This design was run with a modified .lib file in place of the original IHP SG13G2 PDK's. Gate delays, capacitances and power were changed (see the excerpt below), so these are not the results of the original IHP SG13G2. The PDK's .lef, .gds and wire RC files are unchanged.

### src/rtl/uart_rx_engine.sv
// UART receive engine: synchronised rx, mid-bit sampling, parity/framing/overrun.
// Line config is latched when a start edge is accepted.
module uart_rx_engine #(
  parameter int SYNC_STAGES = 2
) (
  input  logic        clk,
  input  logic        reset,
  input  logic        rx,
  input  logic [19:0] k,
  input  logic        eight,
  input  logic        pen,
  input  logic        ohel,
  input  logic        rd_clr,
  output logic [7:0]  rx_data,
  output logic        rxrdy,
  output logic        perr,
  output logic        ferr,
  output logic        ovf
);

  localparam int NS = (SYNC_STAGES < 2) ? 2 : SYNC_STAGES;

  typedef enum logic [2:0] {
    IDLE,
    START,
    DATA,
    STOP,
    DONE
  } state_t;

  state_t      state;
  state_t      state_d;
  logic [NS-1:0] sync_q;
  logic        rx_sync;
  logic        seen_hi;
  logic [19:0] cnt;
  logic [19:0] k_q;
  logic        eight_q;
  logic        pen_q;
  logic        ohel_q;
  logic [3:0]  bidx;
  logic [8:0]  sh;
  logic [19:0] target;
  logic        tick;
  logic        clr;
  logic [3:0]  nbits;
  logic [8:0]  val;
  logic [7:0]  data;
  logic        done_evt;

  assign rx_sync = sync_q[NS-1];
  assign nbits   = 4'd7 + {3'b0, eight_q} + {3'b0, pen_q};
  assign target  = (state == START) ? (k_q >> 1) : k_q;
  assign tick    = (cnt + 20'd1) == target;
  assign clr     = (state_d != state) || tick || (state == IDLE);
  // Shifted in at the MSB, so the frame lands in the top nbits.
  assign val     = sh >> (4'd9 - nbits);
  assign data    = eight_q ? val[7:0] : {1'b0, val[6:0]};
  assign done_evt = (state == STOP) && tick;

  always_ff @(posedge clk or negedge reset) begin
    if (!reset) begin
      sync_q <= '1;
    end else begin
      sync_q <= {sync_q[NS-2:0], rx};
    end
  end

  always_ff @(posedge clk or negedge reset) begin
    if (!reset) begin
      state <= IDLE;
    end else begin
      state <= state_d;
    end
  end

  always_comb begin
    state_d = state;
    unique case (state)
      IDLE: begin
        if (!rx_sync && seen_hi) state_d = START;
      end
      START: begin
        if (tick) state_d = rx_sync ? IDLE : DATA;
      end
      DATA: begin
        if (tick && (bidx + 4'd1 == nbits)) state_d = STOP;
      end
      STOP: begin
        if (tick) state_d = DONE;
      end
      DONE: begin
        state_d = IDLE;
      end
      default: begin
        state_d = IDLE;
      end
    endcase
  end

  always_ff @(posedge clk or negedge reset) begin
    if (!reset) begin
      seen_hi <= 1'b1;
      cnt     <= '0;
      bidx    <= '0;
      sh      <= '0;
      k_q     <= 20'd4;
      eight_q <= 1'b0;
      pen_q   <= 1'b0;
      ohel_q  <= 1'b0;
    end else begin
      // A low stop bit must not re-arm IDLE until the line goes high.
      seen_hi <= rx_sync || ((state == IDLE) && seen_hi);
      cnt     <= clr ? 20'd0 : cnt + 20'd1;
      if ((state == IDLE) && (state_d == START)) begin
        k_q     <= (k < 20'd4) ? 20'd4 : k;
        eight_q <= eight;
        pen_q   <= pen;
        ohel_q  <= ohel;
      end
      if ((state == START) && tick) bidx <= '0;
      if ((state == DATA) && tick) begin
        sh   <= {rx_sync, sh[8:1]};
        bidx <= bidx + 4'd1;
      end
    end
  end

  always_ff @(posedge clk or negedge reset) begin
    if (!reset) begin
      rx_data <= '0;
      rxrdy   <= 1'b0;
      perr    <= 1'b0;
      ferr    <= 1'b0;
      ovf     <= 1'b0;
    end else if (done_evt) begin
      rx_data <= data;
      perr    <= pen_q && ((^val) != ohel_q);
      ferr    <= ~rx_sync;
      ovf     <= rxrdy && !rd_clr;
      rxrdy   <= 1'b1;
    end else if (rd_clr) begin
      rxrdy <= 1'b0;
      ovf   <= 1'b0;
    end
  end

endmodule

### config.mk
export PLATFORM = ihp-sg13g2
export DESIGN_NAME = uart_rx_engine
export DESIGN_NICKNAME = d
export VERILOG_FILES = /design/src/rtl/uart_rx_engine.sv
export SDC_FILE = /design/constraint.sdc
export NUM_CORES = 1
export LEC_CHECK = 0
export ABC_CLOCK_PERIOD_IN_PS = 3200
export BUFFER_PORTS_ARGS = -buffer_cell sg13g2_buf_2
export CAP_MARGIN = 10
export CORE_AREA = 25 25 154 157
export CTS_CLUSTER_SIZE = 7
export DETAILED_ROUTE_END_ITERATION = 8
export DIE_AREA = 0 0 179 182
export LIB_FILES = /design/modified/sg13g2_stdcell_typ_1p20V_25C.lib
export PLACE_DENSITY = 0.7
export SLEW_MARGIN = 0
export SYNTH_ARGS = -nofsm -noshare
export SYNTH_HDL_FRONTEND = slang
export SYNTH_SLANG_ARGS = --single-unit
export TNS_END_PERCENT = 10
### constraint.sdc
create_clock -name clk -period 3.2 [get_ports clk]
set_input_delay 0 -clock clk [delete_from_list [all_inputs] [get_ports clk]]
set_output_delay 0 -clock clk [all_outputs]
set_load 0.05 [all_outputs]
### ihp-sg13g2_excerpts/config.mk
# Excerpt of ihp-sg13g2/config.mk
# A value set with ?= is a default, which the design's own settings replace.
export DONT_USE_CELLS += \
sg13g2_lgcp_1 \
sg13g2_sighold \
sg13g2_slgcp_1 \
sg13g2_dfrbp_2
export IO_PLACER_V ?= Metal2
export IO_PLACER_H ?= Metal3
export MIN_ROUTING_LAYER    ?= Metal2
export MAX_ROUTING_LAYER    ?= Metal5
### ihp-sg13g2_excerpts/tech.lef
# Excerpt of ihp-sg13g2/lef/sg13g2_tech.lef
LAYER Metal2
  TYPE ROUTING ;
  DIRECTION VERTICAL ;
  PITCH 0.48 ;
  WIDTH 0.20 ;
END Metal2
LAYER Metal3
  TYPE ROUTING ;
  DIRECTION HORIZONTAL ;
  PITCH 0.42 ;
  WIDTH 0.20 ;
END Metal3
LAYER Metal4
  TYPE ROUTING ;
  DIRECTION VERTICAL ;
  PITCH 0.48 ;
  WIDTH 0.20 ;
END Metal4
LAYER Metal5
  TYPE ROUTING ;
  DIRECTION HORIZONTAL ;
  PITCH 0.42 ;
  WIDTH 0.20 ;
END Metal5
# Excerpt of ihp-sg13g2/lef/sg13g2_stdcell.lef
SITE CoreSite
  CLASS CORE ;
  SIZE 0.48 BY 3.78 ;
END CoreSite
### ihp-sg13g2_excerpts/setRC.tcl
# Excerpt of ihp-sg13g2/setRC.tcl
# Resistance in kohm and capacitance in pF, per um of wire. Final timing uses extracted values instead.
set_layer_rc -layer Metal2 -resistance 2.53519E-03 -capacitance 1.69121E-04
set_layer_rc -layer Metal3 -resistance 1.54329E-03 -capacitance 1.82832E-04
set_layer_rc -layer Metal4 -resistance 6.31424E-04 -capacitance 1.66454E-04
set_layer_rc -layer Metal5 -resistance 6.84051E-04 -capacitance 8.57431E-05
set_wire_rc -signal -resistance 2.07259E-03 -capacitance 1.73072E-04
set_wire_rc -clock -resistance 2.48603E-03 -capacitance 1.44812E-04
### ihp-sg13g2_excerpts/modified/cells.lib
/* Modified .lib (not the original IHP SG13G2 values) */
/* Excerpt of the modified library that the flow read. It holds, for a selection of cell families,
   the type with the most total area after synthesis of run 1. It also covers part of the worst
   setup path after layout of run 1. Some of that path's arcs have their delay table, with only the
   index points near the path's slews and loads. Where several tables fit an arc's edges, the
   slowest sets its delay; tables that set no delay on this path are left out. Further tables are
   examples, with their first few index points only. Everything else is left out. */
/* /design/modified/sg13g2_stdcell_typ_1p20V_25C.lib (modified) */
library (sg13g2_stdcell_typ_1p20V_25C) {
  delay_model : table_lookup;
  capacitive_load_unit (1,pf);
  leakage_power_unit : "1pW";
  time_unit : "1ns";
  voltage_unit : "1V";
  nom_voltage : 1.2;
  power_lut_template (POWER_7x7ds1) {
    variable_1 : input_transition_time;
    variable_2 : total_output_net_capacitance;
  }
  lu_table_template (TIMING_DELAY_7x7ds1) {
    variable_1 : input_net_transition;
    variable_2 : total_output_net_capacitance;
  }
  power_lut_template (passive_POWER_7x1ds1) {
    variable_1 : input_transition_time;
  }
  cell (sg13g2_a21oi_1) {
    area : 9.072;
    cell_leakage_power : 101.885;
    pin (Y) {
      direction : "output";
      function : "!((A1*A2)+B1)";
    }
    pin (A1) {
      direction : "input";
      capacitance : 0.00409893;
      rise_capacitance : 0.00406085;
      fall_capacitance : 0.00413701;
    }
    pin (A2) {
      direction : "input";
      capacitance : 0.00414731;
      rise_capacitance : 0.00421032;
      fall_capacitance : 0.0040843;
    }
    pin (B1) {
      direction : "input";
      capacitance : 0.00391447;
      rise_capacitance : 0.00401037;
      fall_capacitance : 0.00381859;
    }
  }
  cell (sg13g2_a22oi_1) {
    area : 10.8486;
    pin (Y) {
      direction : "output";
      function : "!((A1*A2)+(B1*B2))";
      timing () {
        related_pin : "B1";
        timing_sense : negative_unate;
        timing_type : combinational;
        when : "(A1 * !A2)";
        cell_fall (TIMING_DELAY_7x7ds1) {
          index_1 ("0.0186, 0.0966");
          index_2 ("0.001, 0.0234");
          values ( \
            "0.0365392, 0.123246", \
            "0.0605187, 0.157891" \
          );
        }
      }
    }
    pin (A1) {
      direction : "input";
      capacitance : 0.00422091;
      rise_capacitance : 0.00418958;
      fall_capacitance : 0.00425224;
    }
    pin (A2) {
      direction : "input";
      capacitance : 0.00421014;
      rise_capacitance : 0.00428;
      fall_capacitance : 0.00414029;
    }
    pin (B1) {
      direction : "input";
      capacitance : 0.0041315;
      rise_capacitance : 0.00431807;
      fall_capacitance : 0.00394495;
    }
    pin (B2) {
      direction : "input";
      capacitance : 0.00410093;
      rise_capacitance : 0.00418715;
      fall_capacitance : 0.00401472;
    }
  }
  cell (sg13g2_and2_1) {
    area : 9.072;
    cell_leakage_power : 116.969;
    pin (X) {
      direction : "output";
      function : "(A*B)";
    }
    pin (A) {
      direction : "input";
      capacitance : 0.00305107;
      rise_capacitance : 0.00305324;
      fall_capacitance : 0.00304889;
    }
    pin (B) {
      direction : "input";
      capacitance : 0.00304334;
      rise_capacitance : 0.0031074;
      fall_capacitance : 0.00297929;
    }
  }
  cell (sg13g2_and4_1) {
    area : 14.5152;
    pin (X) {
      direction : "output";
      function : "(A*B*C*D)";
      timing () {
        related_pin : "C";
        timing_sense : positive_unate;
        timing_type : combinational;
        cell_rise (TIMING_DELAY_7x7ds1) {
          index_1 ("0.0966, 0.174");
          index_2 ("0.001, 0.0234");
          values ( \
            "0.22138, 0.33411", \
            "0.250507, 0.364788" \
          );
        }
      }
    }
    pin (A) {
      direction : "input";
      capacitance : 0.00284372;
      rise_capacitance : 0.00282768;
      fall_capacitance : 0.00285977;
    }
    pin (B) {
      direction : "input";
      capacitance : 0.00299495;
      rise_capacitance : 0.00303631;
      fall_capacitance : 0.00295357;
    }
    pin (C) {
      direction : "input";
      capacitance : 0.00298943;
      rise_capacitance : 0.00304196;
      fall_capacitance : 0.00293689;
    }
    pin (D) {
      direction : "input";
      capacitance : 0.00299898;
      rise_capacitance : 0.00306284;
      fall_capacitance : 0.0029351;
    }
  }
  cell (sg13g2_buf_1) {
    area : 7.2576;
    cell_leakage_power : 91.5631;
    pin (X) {
      direction : "output";
      function : "A";
    }
    pin (A) {
      direction : "input";
      capacitance : 0.00323665;
      rise_capacitance : 0.0032786;
      fall_capacitance : 0.00319469;
    }
  }
  cell (sg13g2_buf_2) {
    area : 9.072;
    pin (X) {
      direction : "output";
      function : "A";
      timing () {
        related_pin : "A";
        timing_sense : positive_unate;
        timing_type : combinational;
        cell_fall (TIMING_DELAY_7x7ds1) {
          index_1 ("0.174, 0.3294");
          index_2 ("0.0468, 0.078");
          values ( \
            "0.189625, 0.225709", \
            "0.228803, 0.264828" \
          );
        }
      }
    }
    pin (A) {
      direction : "input";
      capacitance : 0.00374554;
      rise_capacitance : 0.00380809;
      fall_capacitance : 0.00368299;
    }
  }
  cell (sg13g2_dfrbpq_1) {
    area : 48.9888;
    cell_leakage_power : 403.308;
    pin (Q) {
      direction : "output";
      function : "IQ";
      timing () {
        related_pin : "CLK";
        timing_sense : non_unate;
        timing_type : rising_edge;
        cell_fall (TIMING_DELAY_7x7ds1) {
          index_1 ("0.0186, 0.0966");
          index_2 ("0.001, 0.0234, 0.039");
          values ( \
            "0.146571, 0.198662, 0.231544", \
            "0.182299, 0.23451, 0.267523" \
          );
        }
      }
    }
    pin (CLK) {
      direction : "input";
      capacitance : 0.00285277;
      rise_capacitance : 0.00305843;
      fall_capacitance : 0.00261283;
      internal_power () {
        rise_power (passive_POWER_7x1ds1) {
          index_1 ("0.0186, 0.0966");
          values ( \
            "0.0153551, 0.0148181" \
          );
        }
      }
    }
    pin (D) {
      direction : "input";
      capacitance : 0.00146221;
      rise_capacitance : 0.00145182;
      fall_capacitance : 0.00147261;
    }
    pin (RESET_B) {
      direction : "input";
      capacitance : 0.00523926;
      rise_capacitance : 0.00524949;
      fall_capacitance : 0.00523073;
    }
    ff (IQ,IQN) {
      clear : "RESET_B'";
      clocked_on : "CLK";
      next_state : "D";
    }
  }
  cell (sg13g2_inv_1) {
    area : 5.4432;
    cell_leakage_power : 57.9629;
    pin (Y) {
      direction : "output";
      function : "!(A)";
      timing () {
        related_pin : "A";
        timing_sense : negative_unate;
        timing_type : combinational;
        cell_rise (TIMING_DELAY_7x7ds1) {
          index_1 ("0.0186, 0.0966, 0.174");
          index_2 ("0.001, 0.0234");
          values ( \
            "0.0259115, 0.10697", \
            "0.0501901, 0.160498", \
            "0.0623187, 0.202898" \
          );
        }
      }
    }
    pin (A) {
      direction : "input";
      capacitance : 0.0040431;
      rise_capacitance : 0.00411607;
      fall_capacitance : 0.00397015;
    }
  }
  cell (sg13g2_mux2_1) {
    area : 18.144;
    cell_leakage_power : 123.169;
    pin (X) {
      direction : "output";
      function : "(!S*A0)+(S*A1)";
      timing () {
        related_pin : "S";
        timing_sense : negative_unate;
        timing_type : combinational;
        when : "(A0 * !A1)";
        cell_rise (TIMING_DELAY_7x7ds1) {
          index_1 ("0.0186, 0.0966, 0.174");
          index_2 ("0.001, 0.0234");
          values ( \
            "0.166409, 0.266118", \
            "0.214363, 0.314221", \
            "0.244185, 0.344006" \
          );
        }
      }
      internal_power () {
        related_pin : "S";
        rise_power (POWER_7x7ds1) {
          index_1 ("0.0186, 0.0966");
          index_2 ("0.001, 0.0234");
          values ( \
            "0.0115275, 0.0120109", \
            "0.0114115, 0.0118703" \
          );
        }
      }
    }
    pin (A0) {
      direction : "input";
      capacitance : 0.00300299;
      rise_capacitance : 0.00304885;
      fall_capacitance : 0.00295713;
    }
    pin (A1) {
      direction : "input";
      capacitance : 0.00311538;
      rise_capacitance : 0.00316105;
      fall_capacitance : 0.00306971;
    }
    pin (S) {
      direction : "input";
      capacitance : 0.00545433;
      rise_capacitance : 0.00550432;
      fall_capacitance : 0.00540435;
    }
  }
  cell (sg13g2_nand2_1) {
    area : 7.2576;
    pin (Y) {
      direction : "output";
      function : "!(A*B)";
      timing () {
        related_pin : "B";
        timing_sense : negative_unate;
        timing_type : combinational;
        cell_fall (TIMING_DELAY_7x7ds1) {
          index_1 ("0.0186, 0.0966, 0.174");
          index_2 ("0.039, 0.0648, 0.108");
          values ( \
            "0.234068, 0.362484, 0.577604", \
            "0.280024, 0.408757, 0.623908", \
            "0.322082, 0.452582, 0.6681" \
          );
        }
      }
    }
    pin (A) {
      direction : "input";
      capacitance : 0.00274163;
      rise_capacitance : 0.00278126;
      fall_capacitance : 0.00270201;
    }
    pin (B) {
      direction : "input";
      capacitance : 0.00282921;
      rise_capacitance : 0.00294123;
      fall_capacitance : 0.00271719;
    }
  }
  cell (sg13g2_nand3_1) {
    area : 9.072;
    cell_leakage_power : 54.9264;
    pin (Y) {
      direction : "output";
      function : "!(A*B*C)";
    }
    pin (A) {
      direction : "input";
      capacitance : 0.00273578;
      rise_capacitance : 0.00276995;
      fall_capacitance : 0.00270161;
    }
    pin (B) {
      direction : "input";
      capacitance : 0.00285902;
      rise_capacitance : 0.00295916;
      fall_capacitance : 0.00275887;
    }
    pin (C) {
      direction : "input";
      capacitance : 0.00283021;
      rise_capacitance : 0.00294524;
      fall_capacitance : 0.00271519;
    }
  }
  cell (sg13g2_nor2_1) {
    area : 7.2576;
    cell_leakage_power : 57.2172;
    pin (Y) {
      direction : "output";
      function : "!(A+B)";
    }
    pin (A) {
      direction : "input";
      capacitance : 0.00307109;
      rise_capacitance : 0.0030423;
      fall_capacitance : 0.00309987;
    }
    pin (B) {
      direction : "input";
      capacitance : 0.00294825;
      rise_capacitance : 0.0030227;
      fall_capacitance : 0.00287379;
    }
  }
  cell (sg13g2_nor3_2) {
    area : 16.3296;
    pin (Y) {
      direction : "output";
      function : "!(A+B+C)";
      timing () {
        related_pin : "A";
        timing_sense : negative_unate;
        timing_type : combinational;
        cell_rise (TIMING_DELAY_7x7ds1) {
          index_1 ("0.0966, 0.174");
          index_2 ("0.001, 0.0468, 0.078");
          values ( \
            "0.124306, 0.395451, 0.575986", \
            "0.143805, 0.423926, 0.604514" \
          );
        }
      }
    }
    pin (A) {
      direction : "input";
      capacitance : 0.00581729;
      rise_capacitance : 0.00575085;
      fall_capacitance : 0.00588372;
    }
    pin (B) {
      direction : "input";
      capacitance : 0.00580932;
      rise_capacitance : 0.00580765;
      fall_capacitance : 0.00581097;
    }
    pin (C) {
      direction : "input";
      capacitance : 0.00562757;
      rise_capacitance : 0.00580058;
      fall_capacitance : 0.00545455;
    }
  }
  cell (sg13g2_o21ai_1) {
    area : 9.072;
    cell_leakage_power : 58.2544;
    pin (Y) {
      direction : "output";
      function : "!((A1+A2)*B1)";
      timing () {
        related_pin : "A1";
        timing_sense : negative_unate;
        timing_type : combinational;
        cell_rise (TIMING_DELAY_7x7ds1) {
          index_1 ("0.0186, 0.0966");
          index_2 ("0.001, 0.0234");
          values ( \
            "0.0675099, 0.225863", \
            "0.0963018, 0.258592" \
          );
        }
      }
    }
    pin (A1) {
      direction : "input";
      capacitance : 0.00330412;
      rise_capacitance : 0.0033949;
      fall_capacitance : 0.00321334;
    }
    pin (A2) {
      direction : "input";
      capacitance : 0.00327379;
      rise_capacitance : 0.00345699;
      fall_capacitance : 0.00309059;
    }
    pin (B1) {
      direction : "input";
      capacitance : 0.00314544;
      rise_capacitance : 0.00323363;
      fall_capacitance : 0.00305725;
    }
  }
  cell (sg13g2_or4_1) {
    area : 14.5152;
    cell_leakage_power : 74.4654;
    pin (X) {
      direction : "output";
      function : "(A+B+C+D)";
      timing () {
        related_pin : "A";
        timing_sense : positive_unate;
        timing_type : combinational;
        cell_rise (TIMING_DELAY_7x7ds1) {
          index_1 ("0.0186, 0.0966, 0.174");
          index_2 ("0.001, 0.0234, 0.039");
          values ( \
            "0.0587685, 0.119356, 0.157797", \
            "0.0962481, 0.156703, 0.195157", \
            "0.122147, 0.183676, 0.22199" \
          );
        }
      }
    }
    pin (A) {
      direction : "input";
      capacitance : 0.0024067;
      rise_capacitance : 0.00241895;
      fall_capacitance : 0.00239445;
    }
    pin (B) {
      direction : "input";
      capacitance : 0.00232235;
      rise_capacitance : 0.00235499;
      fall_capacitance : 0.00228972;
    }
    pin (C) {
      direction : "input";
      capacitance : 0.00229188;
      rise_capacitance : 0.00233929;
      fall_capacitance : 0.00224448;
    }
    pin (D) {
      direction : "input";
      capacitance : 0.00221553;
      rise_capacitance : 0.00231251;
      fall_capacitance : 0.00211855;
    }
  }
  cell (sg13g2_xnor2_1) {
    area : 14.5152;
    cell_leakage_power : 155.814;
    pin (Y) {
      direction : "output";
      function : "!(A^B)";
      timing () {
        related_pin : "B";
        timing_sense : positive_unate;
        timing_type : combinational;
        when : "A";
        cell_rise (TIMING_DELAY_7x7ds1) {
          index_1 ("0.0186, 0.0966");
          index_2 ("0.001, 0.0234");
          values ( \
            "0.0701141, 0.138943", \
            "0.103341, 0.173722" \
          );
        }
      }
      internal_power () {
        related_pin : "B";
        rise_power (POWER_7x7ds1) {
          index_1 ("0.0186, 0.0966");
          index_2 ("0.001, 0.0234");
          values ( \
            "0.00763647, 0.00760474", \
            "0.00731277, 0.00746412" \
          );
        }
      }
    }
    pin (A) {
      direction : "input";
      capacitance : 0.00742076;
      rise_capacitance : 0.00746457;
      fall_capacitance : 0.00737695;
    }
    pin (B) {
      direction : "input";
      capacitance : 0.00671657;
      rise_capacitance : 0.00674469;
      fall_capacitance : 0.00668845;
    }
  }
}
Results with the modified .lib:
; ---- After elaboration in Yosys (flattened, before gate mapping)
; Cells that the tools add are included.
[totals]
ff_bits = 74
elab_cells = 64
[op_classes]
addsub = 5
order_cmp = 1
n_eq_ne = 8
n_shift = 1
muxes = 15
bitwise_logic = 1
n_reduce_logical = 18
[op_table]
columns = op, count
row1 = 2-to-1 mux 20 bit, 3
row2 = "adder 20 x 1 -> 20 bit, second input constant", 1
row3 = equality test 20 bit, 1
row4 = "< comparator 20 x 3 -> 1 bit, second input constant", 1
row5 = 2-to-1 mux 3 bit, 4
row6 = case mux 3 bit (4 select lines), 1
row7 = logical AND 1 bit, 9
row8 = XOR reduction 9 bit, 1
row9 = right shift 9 x 4 -> 9 bit, 1
row10 = 2-to-1 mux 4 bit, 2
row11 = 2-to-1 mux 8 bit, 1
row12 = "equality test 3 x 1 -> 1 bit, second input constant", 2
row13 = "equality test 3 x 2 -> 1 bit, second input constant", 2
row14 = "adder 3 x 1 -> 4 bit, first input constant", 1
row15 = adder 4 x 1 -> 4 bit, 1
row16 = "adder 4 x 1 -> 4 bit, second input constant", 1
row17 = equality test 4 bit, 1
row18 = nonzero test 2 bit, 2
row19 = "subtractor 4 bit, first input constant", 1
row20 = logical NOT 3 bit, 1
row21 = logical OR 1 bit, 3
row22 = 2-to-1 mux 1 bit, 3
row23 = inequality test 3 bit, 1
row24 = logical NOT 1 bit, 2
row25 = 3 further kinds, 3

; ---- Logic depth before layout (Yosys ltp)
; Gate-level depths: netlist of run 1.
[depth]
depth_word = 10
depth_mapped = 15
ltp_nobuf = 9

; ---- Least setup slack after synthesis of run 1
; No wires, ideal clock.
[synth_timing]
kind = register to register
from = reg cnt[13]
to = reg perr
arrival_ns = 2.354
setup_slack_ns = 0.724
stages_incl_launch_ff = 15
path_buffers = 5
path_cell_list = dfrbpq_1 -> buf_8 -> nand4_1 -> nor4_2 -> and2_1 -> buf_8 -> xnor2_1 -> nand2b_1 -> and3_1 -> and4_1 -> buf_4 -> and3_1 -> buf_4 -> buf_16 -> mux2_1
[synth_via]
elab_chain_len = 3
[synth_rtl]
columns = item, line_no
row1 = start: declaration, 36  ; logic [19:0] cnt;
row2 = start signal: assignment, 114  ; cnt <= clr ? 20'd0 : cnt + 20'd1;
row3 = adder 20 x 1 -> 20 bit, 54  ; assign tick = (cnt + 20'd1) == target;
row4 = equality test 20 bit, 54
row5 = logical AND 1 bit, 59  ; assign done_evt = (state == STOP) && tick;
row6 = named net done_evt, 49  ; logic done_evt;
row7 = end signal: assignment, 138  ; perr <= pen_q && ((^val) != ohel_q);
row8 = end: declaration, 16  ; output logic perr,
; The timed path passes the listed nets, and every way through them passes these cells.
; A chain may end at the register's enable or synchronous reset.

; ---- Worst setup path after layout of run 1
[layout_timing]
from = reg state[2]
to = reg rx_data[2]
[layout_via]
elab_chain_len = 4
word_cells_on_any_way = 5
[layout_rtl]
columns = item, line_no
row1 = start: declaration, 31  ; state_t state;
row2 = start signal: assignment, 73  ; state <= state_d;
row3 = equality test 3 x 1 -> 1 bit, 53  ; assign target = (state == START) ? (k_q >> 1) : k_q;
row4 = 2-to-1 mux 20 bit, 53
row5 = equality test 20 bit, 54
row6 = logical AND 1 bit *, 59
row7 = end signal: assignment, 137  ; rx_data <= data;
row8 = end: declaration, 14  ; output logic [7:0] rx_data,
; Mark *: on every way between the ends. The rest lies on a longest branch, timed or not.

; ---- Use of the excerpt's cells after synthesis of run 1
[synth_cell_usage]
columns = cell, count, area_um2
row1 = dfrbpq_1, 74, 3625.2
row2 = mux2_1, 61, 1106.8
row3 = xnor2_1, 32, 464.5
row4 = nor2_1, 48, 348.4
row5 = o21ai_1, 23, 208.7
row6 = a21oi_1, 22, 199.6
row7 = nand3_1, 22, 199.6
row8 = a22oi_1, 14, 151.9
row9 = buf_1, 19, 137.9
row10 = inv_1, 22, 119.8
row11 = and2_1, 13, 117.9
row12 = nand2_1, 14, 101.6
row13 = and4_1, 6, 87.1
row14 = buf_2, 9, 81.6
row15 = or4_1, 3, 43.5
row16 = nor3_2, 1, 16.3
row17 = other types (17), 108, 1344.5
row18 = total, 491, 8354.8

; ---- Cell delays on the worst setup path of the routed design of run 1
; Loads are pin plus wire capacitance. Wire resistance can move a delay away from a plain table lookup.
[layout_path_start]
kind = register to register
launch_clock_arrival_ns = 0.4005
[layout_arcs]
columns = cell, arc, edge_in_out, wire_delay_in_ns, in_slew_ns, load_pF, cell_delay_ns, t_out_ns
row1 = dfrbpq_1, CLK to Q, rise to fall, 0.0000, 0.0393, 0.0321, 0.2265, 0.6270
row2 = nor2_1, A to Y, fall to rise, 0.0002, 0.0986, 0.0085, 0.1474, 0.7746
row3 = nand2_1, B to Y, rise to fall, 0.0001, 0.1235, 0.0446, 0.3220, 1.0967
row4 = buf_2, A to X, fall to fall, 0.0002, 0.3155, 0.0473, 0.2256, 1.3225
row5 = buf_1, A to X, fall to fall, 0.0008, 0.0879, 0.0137, 0.1161, 1.4393
row6 = mux2_1, S to X, fall to rise, 0.0001, 0.0530, 0.0094, 0.2247, 1.6641
row7 = xnor2_1, B to Y, rise to rise, 0.0001, 0.0814, 0.0050, 0.1095, 1.7738
row8 = a22oi_1, B1 to Y, rise to fall, 0.0000, 0.0881, 0.0081, 0.0885, 1.8623
row9 = nor3_2, A to Y, fall to rise, 0.0001, 0.1048, 0.0144, 0.2061, 2.0685
row10 = and4_1, C to X, rise to rise, 0.0002, 0.1703, 0.0174, 0.3326, 2.4013
row11 = and3_1, B to X, rise to rise, 0.0001, 0.1300, 0.0429, 0.3660, 2.7674
row12 = buf_8, A to X, rise to rise, 0.0010, 0.2467, 0.0575, 0.1615, 2.9300
row13 = mux2_1, S to X, rise to fall, 0.0010, 0.0499, 0.0040, 0.2318, 3.1627
[layout_path_end]
arrival_ns = 3.1628
required_ns = 3.4866
setup_slack_ns = 0.3238

Results with the modified .lib:
==> results.md, run 1 <==
* Status: finished, violations left
* Failing checks: fanout limit
* Largest family of logic cells by synthesized area: simple AND/OR/NAND/NOR gates
* Post-synth top flop: dfrbpq_1
* H-tree depth at 4
* Max-cap viol count at 0
* Register share of total power at 0.609
* Post-synthesis compound-gate area fraction at 0.0801
* Routed Antenna Nets at 0
* Synth Register Bits at 74
* PortBufs at 38
* Kind of critical path: flop to flop
* CTS Buf Count at 17
* Final Core Density at 0.579
* Final Critical Period at 2.88 ns
* Hold crit path type: input port to flop
* Routed wire per std cell at 26.2 microns
* Crit end category: flop
* Post-synth top area share at 0.434
* Core area at 0.0165 sq mm
* Effective utilization at floorplan at 0.507
* Count leader, synth: dfrbpq_1
* Gate power share at 0.136
* Layout Nets at 612
* Total gr overflow at 0
* Register Area at 0.00363 sq mm
* Switching Share at 0.179
* Drt initial violations at 211
* Layout area overhead at 14.2%
* Crit path arrival time at 3.16 ns
* Crit path required time at 3.49 ns
* CTS sink cnt at 74
* Vias in the first global route at 3,969
* DP HPWL at 11.8 mm
* Area occupied by multi-input gates at 0.00422 sq mm
* Maximum clock insertion buffer count at 2
* CTS tree: built
* Metal4 wire len at 462 microns
* Setup Skew at 0.00883 ns
* Top post-synthesis cells by count: dfrbpq_1, mux2_1, nor2_1
* I/O Pins at 39
* Multiplexer share of the synthesized area at 0.142
* Highest metal layer with signal wires: Metal5
* Die area at 0.0326 sq mm
* Pwr Total at 3.20 mW
* Antenna Cells at 0
* Max-slew violation count at 0
* Post-synthesis xor/xnor area fraction at 0.0799
* Die W at 179 microns
* Final period util at 0.899
* Worst slew margin at 0.788
* Mapped Nets at 518
* Post-synth top area cell: dfrbpq_1
* Site row count at 34
* Cell area power density at 336 mW/mm^2
* Detailed-routing wirelength on Metal2 at 7.91 mm
* Max-fanout violation count at 1
* Die Y at 182 microns
* Slowest cell delay on critical path at 0.37 ns
* Num tapcells at 0
* P_int at 2.63 mW
* Synthesized netlist cell count at 491
* Register area share after synthesis at 0.434
* Cell Area, Synth at 0.00836 sq mm
* RSZ-0062 raised after global routing: false
* Hold_ws at 0.113 ns
* Worst-path clk slew at 0.04 ns
* CP top delay family: simple AND/OR/NAND/NOR gates
* Initial antenna violation count at 0
* Drt pass-1 iters at 4
* Share of layout cells above drive strength 1 at 0.102
* CTS Root Cell: buf_4
* Synth unique cells at 33
* Mean Syn Cell Area at 17.0 sq um
* LEAKAGE at 351 nW
* VDD IR max at 3010 uV
* Crit path cell chain: nor2_1 -> nand2_1 -> buf_2 -> buf_1 -> mux2_1 -> xnor2_1 -> a22oi_1 -> nor3_2 -> and4_1 -> and3_1 -> buf_8 -> mux2_1
* Metal3 wire len at 7.00 mm
* Final Setup Violations at 0
* Residual DRC at 0
* CP dominant cell by count: mux2_1
* Max frequency at 348 MHz
* First-pass GRT wire length at 25.0 mm
* Worst path bufs/invs at 3
* Clock power share at 0.255
* Vias/cell at 6.51
* Critical Path Slowest Stage Cell: and3_1
* Pin count of the biggest net entering global routing at 17
* Synth top area cells: dfrbpq_1, mux2_1, xnor2_1
* Final Hold Violating Endpoints at 0
* Worst setup SP type: flop
* Routability cong. at 0.515
* Setup tns final at 0 ns
* Psw at 573 uW
* Synth warn at 1
* Tot GR Track Use at 0.0666
* Layout fillers at 866
* Simple-gate share of the synthesized area at 0.202
* Critical path fanouts, max at 8
* Via count at 3,833
* Worst slew pin tran at 0.531 ns
* Worst-Skew Late Latency at 0.41 ns
* Total Wirelength at 15.4 mm
## worst min-delay path, stage by stage
cell	delay [ns]
dlygate4sd3_1	0.36
buf_2	0.08
inv_1	0.04
## layout by cell type, fill, tap and decap left out
master          n
dlygate4sd3_1  26
o21ai_1        23
nand2_1        14
nor4_1         12
or3_1           3
and3_1          4
mux4_1          2
a221oi_1        4
buf_4           1
nor3_2          1
a21oi_1        22
or2_1           3
and2_1         13
and4_1          6
buf_2          39
nor2_1         48
mux2_1         61
nand4_1        17
nand2b_1       10
buf_1          52
a22oi_1        14
inv_1          22
or4_1           3
nor4_2          2
xnor2_1        32
xor2_1         14
nor2b_1         6
dfrbpq_1       74
a21o_1          4
nand3b_1        1
nor3_1         17
nand3_1        22
buf_8          17
## final cells by class
cell class | instances | share of cell area
repair buffers | 112 | 0.119
clock buffers | 23 | 0.0457
inverters | 22 | 0.0126
multi-input cells | 358 | 0.443
flip-flops and latches | 74 | 0.380
## sequential cells by signal (all words and copies together), names as in the netlist
register / flops
bidx: 4
cnt: 20
eight_q: 1
ferr: 1
k_q: 20
ohel_q: 1
ovf: 1
pen_q: 1
perr: 1
rx_data: 8
rxrdy: 1
seen_hi: 1
sh: 9
state: 3
sync_q: 2
## power by group through the flow
stage	logic, mW	registers (mW)	clock network [mW]
after floorplan	0.342	1.93	0
after global placement	0.392	1.97	0
after detailed placement	0.405	1.97	0
after CTS	0.431	1.95	0.834
after global routing	0.479	1.96	0.875
final	0.437	1.95	0.816
## routing by layer
| layer | global-route usage | vias up |
|---|---|---|
| Metal1 | - | 1983 |
| Metal2 | 0.161 | 1759 |
| Metal3 | 0.110 | 88 |
| Metal4 | 0.000821 | 3 |
| Metal5 | 0 | - |
## final timing paths
check,startpoint,end,slack (ns),cells after the start
max,state[2],rx_data[2],0.32,12
min,rx,sync_q[0],0.11,3
max reg2reg,state[2],rx_data[2],0.32,12
min reg2reg,sync_q[0],sync_q[1],0.18,0
max in group asynchronous,reset,k_q[12],2.21,5
min in group asynchronous,reset,pen_q,0.16,2
## cells by family after synthesis
logic type	Yosys count
and+or+nand+nor	182
DFF	74
muxes	63
buffers and inverters	59
AOI/OAI and AO/OA	67
xor gates and xnor gates	46
## metrics by stage
step,area (sq um),cells,worst slack [ns]
after floorplan,8360,491,0.724
after global placement,8670,540,0.321
after detailed placement,8670,540,0.220
after CTS,9530,589,0.199
after global routing,9540,589,0.0536
final,9540,589,0.324
## timing repair
| action | 4_1_cts | 5_1_grt |
|---|---|---|
| gates resized for setup | 0 | 1 |
| hold endpoints to repair | 27 | 0 |
| hold buffers | 26 | 0 |
| endpoints found under the setup margin | 0 | 19 |
| setup buffers | 0 | 0 |
Note: power is estimated with default switching activity, not from simulation.
==> run 2: changes to the inputs <==
--- a/config.mk
+++ b/config.mk
@@ -5,13 +5,14 @@
 export SDC_FILE = /design/constraint.sdc
 export NUM_CORES = 1
 export LEC_CHECK = 0
-export ABC_CLOCK_PERIOD_IN_PS = 3200
+export ABC_CLOCK_PERIOD_IN_PS = 2700
 export BUFFER_PORTS_ARGS = -buffer_cell sg13g2_buf_2
 export CAP_MARGIN = 10
 export CORE_AREA = 25 25 154 157
 export CTS_CLUSTER_SIZE = 7
 export DETAILED_ROUTE_END_ITERATION = 8
 export DIE_AREA = 0 0 179 182
+export GPL_TIMING_DRIVEN = 0
 export LIB_FILES = /design/modified/sg13g2_stdcell_typ_1p20V_25C.lib
 export PLACE_DENSITY = 0.7
 export SLEW_MARGIN = 0
==> constraint.sdc (replaced) <==
create_clock -name clk -period 2.7 [get_ports clk]
set_input_delay 0 -clock clk [delete_from_list [all_inputs] [get_ports clk]]
set_output_delay 0 -clock clk [all_outputs]
set_load 0.05 [all_outputs]
Results with the modified .lib:
==> run 2 against run 1 <==
Effect of this change:
- the flow finishes with violations (fanout limit, setup timing)
- non-clock buffer count grew 55
- worst setup slack lost 0.32 ns
- clock power grew 19%
- combinational power grew 53%
- clock skew grew 0.010 ns
- wire length grew 15%
- core utilization grew 5.2 points
- global-route usage grew 0.84 points
- critical endpoint unchanged
- largest power group unchanged
==> results.md, run 2 (synthesized netlist as in run 1, its figures left out) <==
* Crit path arrival time at 2.99 ns
* Die area at 0.0326 sq mm
* CP top delay family: simple AND/OR/NAND/NOR gates
* Final Setup Violations at 1
* Share of layout cells above drive strength 1 at 0.196
* Setup ws final at -0.000897 ns
* Slowest cell delay on critical path at 0.28 ns
* Core area at 0.0165 sq mm
* Tot GR Track Use at 0.0750
* Routed wire per std cell at 27.4 microns
* Critical path fanouts, max at 8
* Routability cong. at 0.504
* Total gr overflow at 0
* Max-fanout violation count at 1
* Effective utilization at floorplan at 0.507
* Die Y at 182 microns
* Maximum clock insertion buffer count at 2
* Worst slew margin at 0.775
* Worst-path clk slew at 0.04 ns
* Setup Skew at 0.0191 ns
* Max frequency at 370 MHz
* I/O Pins at 39
* Residual DRC at 0
* Pwr Total at 3.95 mW
* CTS tree: built
* Layout area overhead at 24.5%
* H-tree depth at 4
* LEAKAGE at 326 nW
* CTS Root Cell: buf_4
* CTS Buf Count at 17
* Worst slew pin tran at 0.564 ns
* Worst-Skew Late Latency at 0.41 ns
* Post-Place Worst Slack at -0.843 ns
* Total Wirelength at 17.7 mm
* Biggest regs: cnt x20, k_q x20, sh x9
* VDD IR max at 3420 uV
* DP HPWL at 12.9 mm
* Vias in the first global route at 4,231
* Metal3 wire len at 7.77 mm
* Worst path bufs/invs at 6
* Num tapcells at 0
* RSZ-0062 raised after global routing: true
* Hold crit path type: input port to flop
* PortBufs at 38
* Routed Antenna Nets at 0
* Drt initial violations at 262
* Crit end category: flop
* Vias/cell at 6.43
* Commonest non-fill, non-tap cell in the layout: buf_1
* Status: finished, violations left
* Critical Path Slowest Stage Cell: and4_1
* Final Critical Period at 2.70 ns
* Initial antenna violation count at 0
* Metal4 wire len at 1.07 mm
* Max-cap viol count at 0
* Antenna Cells at 0
* Detailed-routing wirelength on Metal2 at 8.76 mm
* Via count at 4,138
* Crit path cell chain: nand4_1 -> buf_2 -> buf_1 -> nor4_2 -> xor2_1 -> a22oi_1 -> nand4_1 -> nor4_2 -> and4_1 -> buf_4 -> and3_2 -> buf_8 -> buf_16 -> buf_16 -> mux2_1
* Max-slew violation count at 0
* Final period util at 1.00
* First-pass GRT wire length at 27.9 mm
* Crit path required time at 2.99 ns
* Failing checks: fanout limit, setup timing
* Kind of critical path: flop to flop
* Cell area power density at 380 mW/mm^2
* Most frequent cells in the layout: buf_1, dfrbpq_1, mux2_1
* Site row count at 34
* CTS sink cnt at 74
* Pin count of the biggest net entering global routing at 17
* Layout Nets at 667
* Drt pass-1 iters at 4
* Die W at 179 microns
* Final Hold Violating Endpoints at 0
* Worst setup SP type: flop
==> run 2: area by class of cell <==
| class | count | area, sq um |
|---|---|---|
| Sequential cell | 74 | 3650 |
| Multi-Input combinational cell | 358 | 4310 |
| Timing Repair Buffer | 131 | 1470 |
| Clock buffer | 23 | 435 |
| Buffer | 36 | 417 |
| Inverter | 22 | 123 |
| Fill cell | 814 | 6070 |
==> run 2: worst paths after layout <==
check                      startpoint    endpoint  slack, ns  cells after the start
max                            cnt[6]  rx_data[2]    -0.0009                     15
min                                rx   sync_q[0]        0.1                      3
max reg2reg                    cnt[6]  rx_data[2]    -0.0009                     15
min reg2reg                 sync_q[0]   sync_q[1]       0.18                      0
max in group asynchronous       reset     k_q[13]       1.69                      5
min in group asynchronous       reset     k_q[19]       0.38                      3
==> run 2: report_power, final <==
| group | internal (mW) | switching (mW) | total, mW |
|---|---|---|---|
| clock network | 0.631 | 0.343 | 0.974 |
| logic | 0.355 | 0.313 | 0.669 |
| registers | 2.23 | 0.0700 | 2.30 |
| total | 3.22 | 0.726 | 3.95 |
==> run 2: worst min-delay path, stage by stage <==
cell and delay [ns]:
dlygate4sd3_1 0.36, buf_2 0.07, inv_1 0.03
==> run 2: what timing repair did <==
item | CTS | global route
endpoints found under the setup margin | 48 | 37
hold buffers | 26 | 1
resized for setup | 49 | 24
pin swaps | 18 | 15
endpoints found under the hold margin | 26 | 2
setup buffers | 19 | 15
==> run 2: layer usage <==
layer | share of wire | track usage
Metal2 | 0.50 | 0.181
Metal3 | 0.44 | 0.120
Metal5 | 0.0040 | 0
Metal4 | 0.061 | 0.00533
==> run 2: stage by stage <==
stage	TNS, ns	util	cells	hold slack [ns]	area, sq um
2_1_floorplan	0	-	491	0.0541	8360
3_3_place_gp	-7.37	0.528	529	0.122	8700
3_5_place_dp	-24.39	0.543	562	0.121	8940
4_1_cts	-0.190	0.619	629	0.0108	10200
5_1_grt	-1.34	0.631	644	0.0874	10400
6_report	-0.000897	0.631	644	0.0973	10400
==> run 3: changes to the inputs <==
--- a/config.mk
+++ b/config.mk
@@ -15,6 +15,7 @@
 export GPL_TIMING_DRIVEN = 0
 export LIB_FILES = /design/modified/sg13g2_stdcell_typ_1p20V_25C.lib
 export PLACE_DENSITY = 0.7
+export SETUP_SLACK_MARGIN = 0.3
 export SLEW_MARGIN = 0
 export SYNTH_ARGS = -nofsm -noshare
 export SYNTH_HDL_FRONTEND = slang
Results with the modified .lib:
==> run 3 against run 2 <==
Effect of this change:
- the flow still finishes with violations (fanout limit, setup timing)
- cell count increased by 2.0%
- hold slack better by 0.0014 ns
- die area unchanged
- highest routed layer unchanged
==> results.md, run 3 (synthesized netlist as in run 1, its figures left out) <==
* Hold path depth at 3
* Detailed-routing wirelength on Metal2 at 9.13 mm
* Psw at 742 uW
* CTS tree: built
* Hold_ws at 0.0988 ns
* RSZ-0062 raised after global routing: true
* Cell area power density at 375 mW/mm^2
* DP HPWL at 13.1 mm
* Routed Antenna Nets at 0
* Core area at 0.0165 sq mm
* Clock power share at 0.244
* Register share of total power at 0.578
* Max-fanout violation count at 1
* H-tree depth at 4
* Die W at 179 microns
* Total Wirelength at 18.6 mm
* Final Hold Violating Endpoints at 0
* Crit path required time at 2.99 ns
* Final Setup Violations at 37
* Hold crit path type: input port to flop
* CTS sink cnt at 74
* Share of layout cells above drive strength 1 at 0.222
* Setup Skew at 0.00442 ns
* Routed wire per std cell at 28.4 microns
* Max frequency at 316 MHz
* Vias/cell at 6.55
* Die area at 0.0326 sq mm
* Worst-Skew Late Latency at 0.41 ns
* Gate power share at 0.178
* First-pass GRT wire length at 28.7 mm
* Vias in the first global route at 4,249
* P_int at 3.25 mW
* Total gr overflow at 0
* Status: finished, violations left
* Most frequent cells in the layout: buf_1, dfrbpq_1, buf_2, mux2_1, nor2_1
* Initial antenna violation count at 0
* Effective utilization at floorplan at 0.507
* Biggest regs: cnt x20, k_q x20, sh x9
* Crit end category: flop
* Pin count of the biggest net entering global routing at 17
* Design area at 0.0106 sq mm
* Antenna Cells at 0
* Max-cap viol count at 0
* Metal3 wire len at 8.16 mm
* Routability cong. at 0.528
* Max-slew violation count at 0
* Final Critical Period at 3.16 ns
* GR Util Metal2 at 0.188
* Final period util at 1.17
* Busiest layer in global routing: Metal2
* Residual DRC at 0
* Worst setup SP type: flop
* Switching Share at 0.186
* Layout fillers at 796
* Kind of critical path: flop to flop
* FF-to-FF path depth at 26
* Drt pass-1 iters at 5
* PortBufs at 38
* Critical path fanouts, max at 8
* Setup ws final at -0.462 ns
* Metal4 wire len at 1.29 mm
* Placed Area at 0.00894 sq mm
* Worst slew margin at 0.761
* VDD IR max at 5090 uV
* Metal3 usage at 0.123
* Die Y at 182 microns
* Layout area overhead at 27.4%
* Worst slew pin tran at 0.599 ns
* I/O Pins at 39
* Crit path arrival time at 3.45 ns
* Layout Nets at 680
* Site row count at 34
* Via count at 4,305
* Worst-path clk slew at 0.04 ns
* CTS Buf Count at 17
* Drt initial violations at 200
* LEAKAGE at 323 nW
* Metal4 usage at 0.00547
* Tot GR Track Use at 0.0775
* Failing checks: fanout limit, setup timing
* Maximum clock insertion buffer count at 2
* CTS Root Cell: buf_4
* Num tapcells at 0
* Commonest non-fill, non-tap cell in the layout: buf_1
-- run 3: layout make-up --
cell class | count | area [sq um] | area share
inverter | 22 | 127 | 0.0119
multi-input combinational | 358 | 4360 | 0.410
timing repair buffer | 143 | 1590 | 0.149
buffer | 37 | 495 | 0.0465
sequential | 74 | 3640 | 0.342
clock buffer | 23 | 435 | 0.0409
-- run 3: timing repair --
item	4_1_cts	5_1_grt
setup endpoints to repair	61	61
setup buffers	28	18
endpoints found under the hold margin	29	0
gates resized for setup	71	24
hold buffers	26	0
pin swaps	31	17
-- run 3: final timing paths --
kind / startpoint / endpoint / slack, ns
max in group asynchronous: reset / cnt[12] / 1.64
min in group asynchronous: reset / sh[5] / 0.37
max reg2reg: cnt[1] / bidx[1] / -0.46
min: rx / sync_q[0] / 0.1
max: cnt[1] / bidx[1] / -0.46
min reg2reg: sync_q[0] / sync_q[1] / 0.19
-- run 3: worst max-delay path, stage by stage, from the launching register on --
cell	delay (ns)
dfrbpq_2	0.19
buf_8	0.08
buf_8	0.08
nand4_1	0.16
buf_2	0.13
nor3_2	0.13
xnor2_1	0.17
xor2_1	0.14
nand4_1	0.19
nor4_2	0.16
buf_2	0.15
buf_2	0.09
buf_1	0.07
buf_1	0.08
buf_1	0.09
buf_1	0.09
buf_1	0.07
buf_1	0.07
buf_1	0.09
buf_1	0.09
buf_2	0.08
buf_1	0.07
buf_1	0.07
nand4_1	0.13
buf_2	0.15
o21ai_1	0.11
nand3_1	0.10
-- run 3: through the flow --
step / setup slack (ns) / power (mW) / setup TNS (ns) / instances / utilization
after floorplan: 0.262 / 2.70 / 0 / 491 / -
after global placement: -0.255 / 2.81 / -5.40 / 529 / 0.528
after detailed placement: -0.799 / 2.85 / -21.45 / 562 / 0.543
after CTS: -0.279 / 3.97 / -2.79 / 639 / 0.632
after global routing: -0.607 / 4.11 / -9.56 / 657 / 0.646
final: -0.462 / 3.99 / -4.86 / 657 / 0.646
-- run 3: per-layer routing --
metal / part of all wire / vias up
Metal2: 0.49 / 1969
Metal4: 0.069 / 7
Metal1: - / 2119
Metal5: 0.0026 / -
Metal3: 0.44 / 210
-- run 3: power groups by stage --
| stage | clock [mW] | combinational, mW | sequential [mW] |
|---|---|---|---|
| final | 0.975 | 0.711 | 2.30 |
| after global routing | 1.03 | 0.762 | 2.31 |
| after CTS | 0.986 | 0.681 | 2.30 |
| after detailed placement | 0 | 0.536 | 2.31 |
| after global placement | 0 | 0.495 | 2.31 |
| after floorplan | 0 | 0.406 | 2.29 |
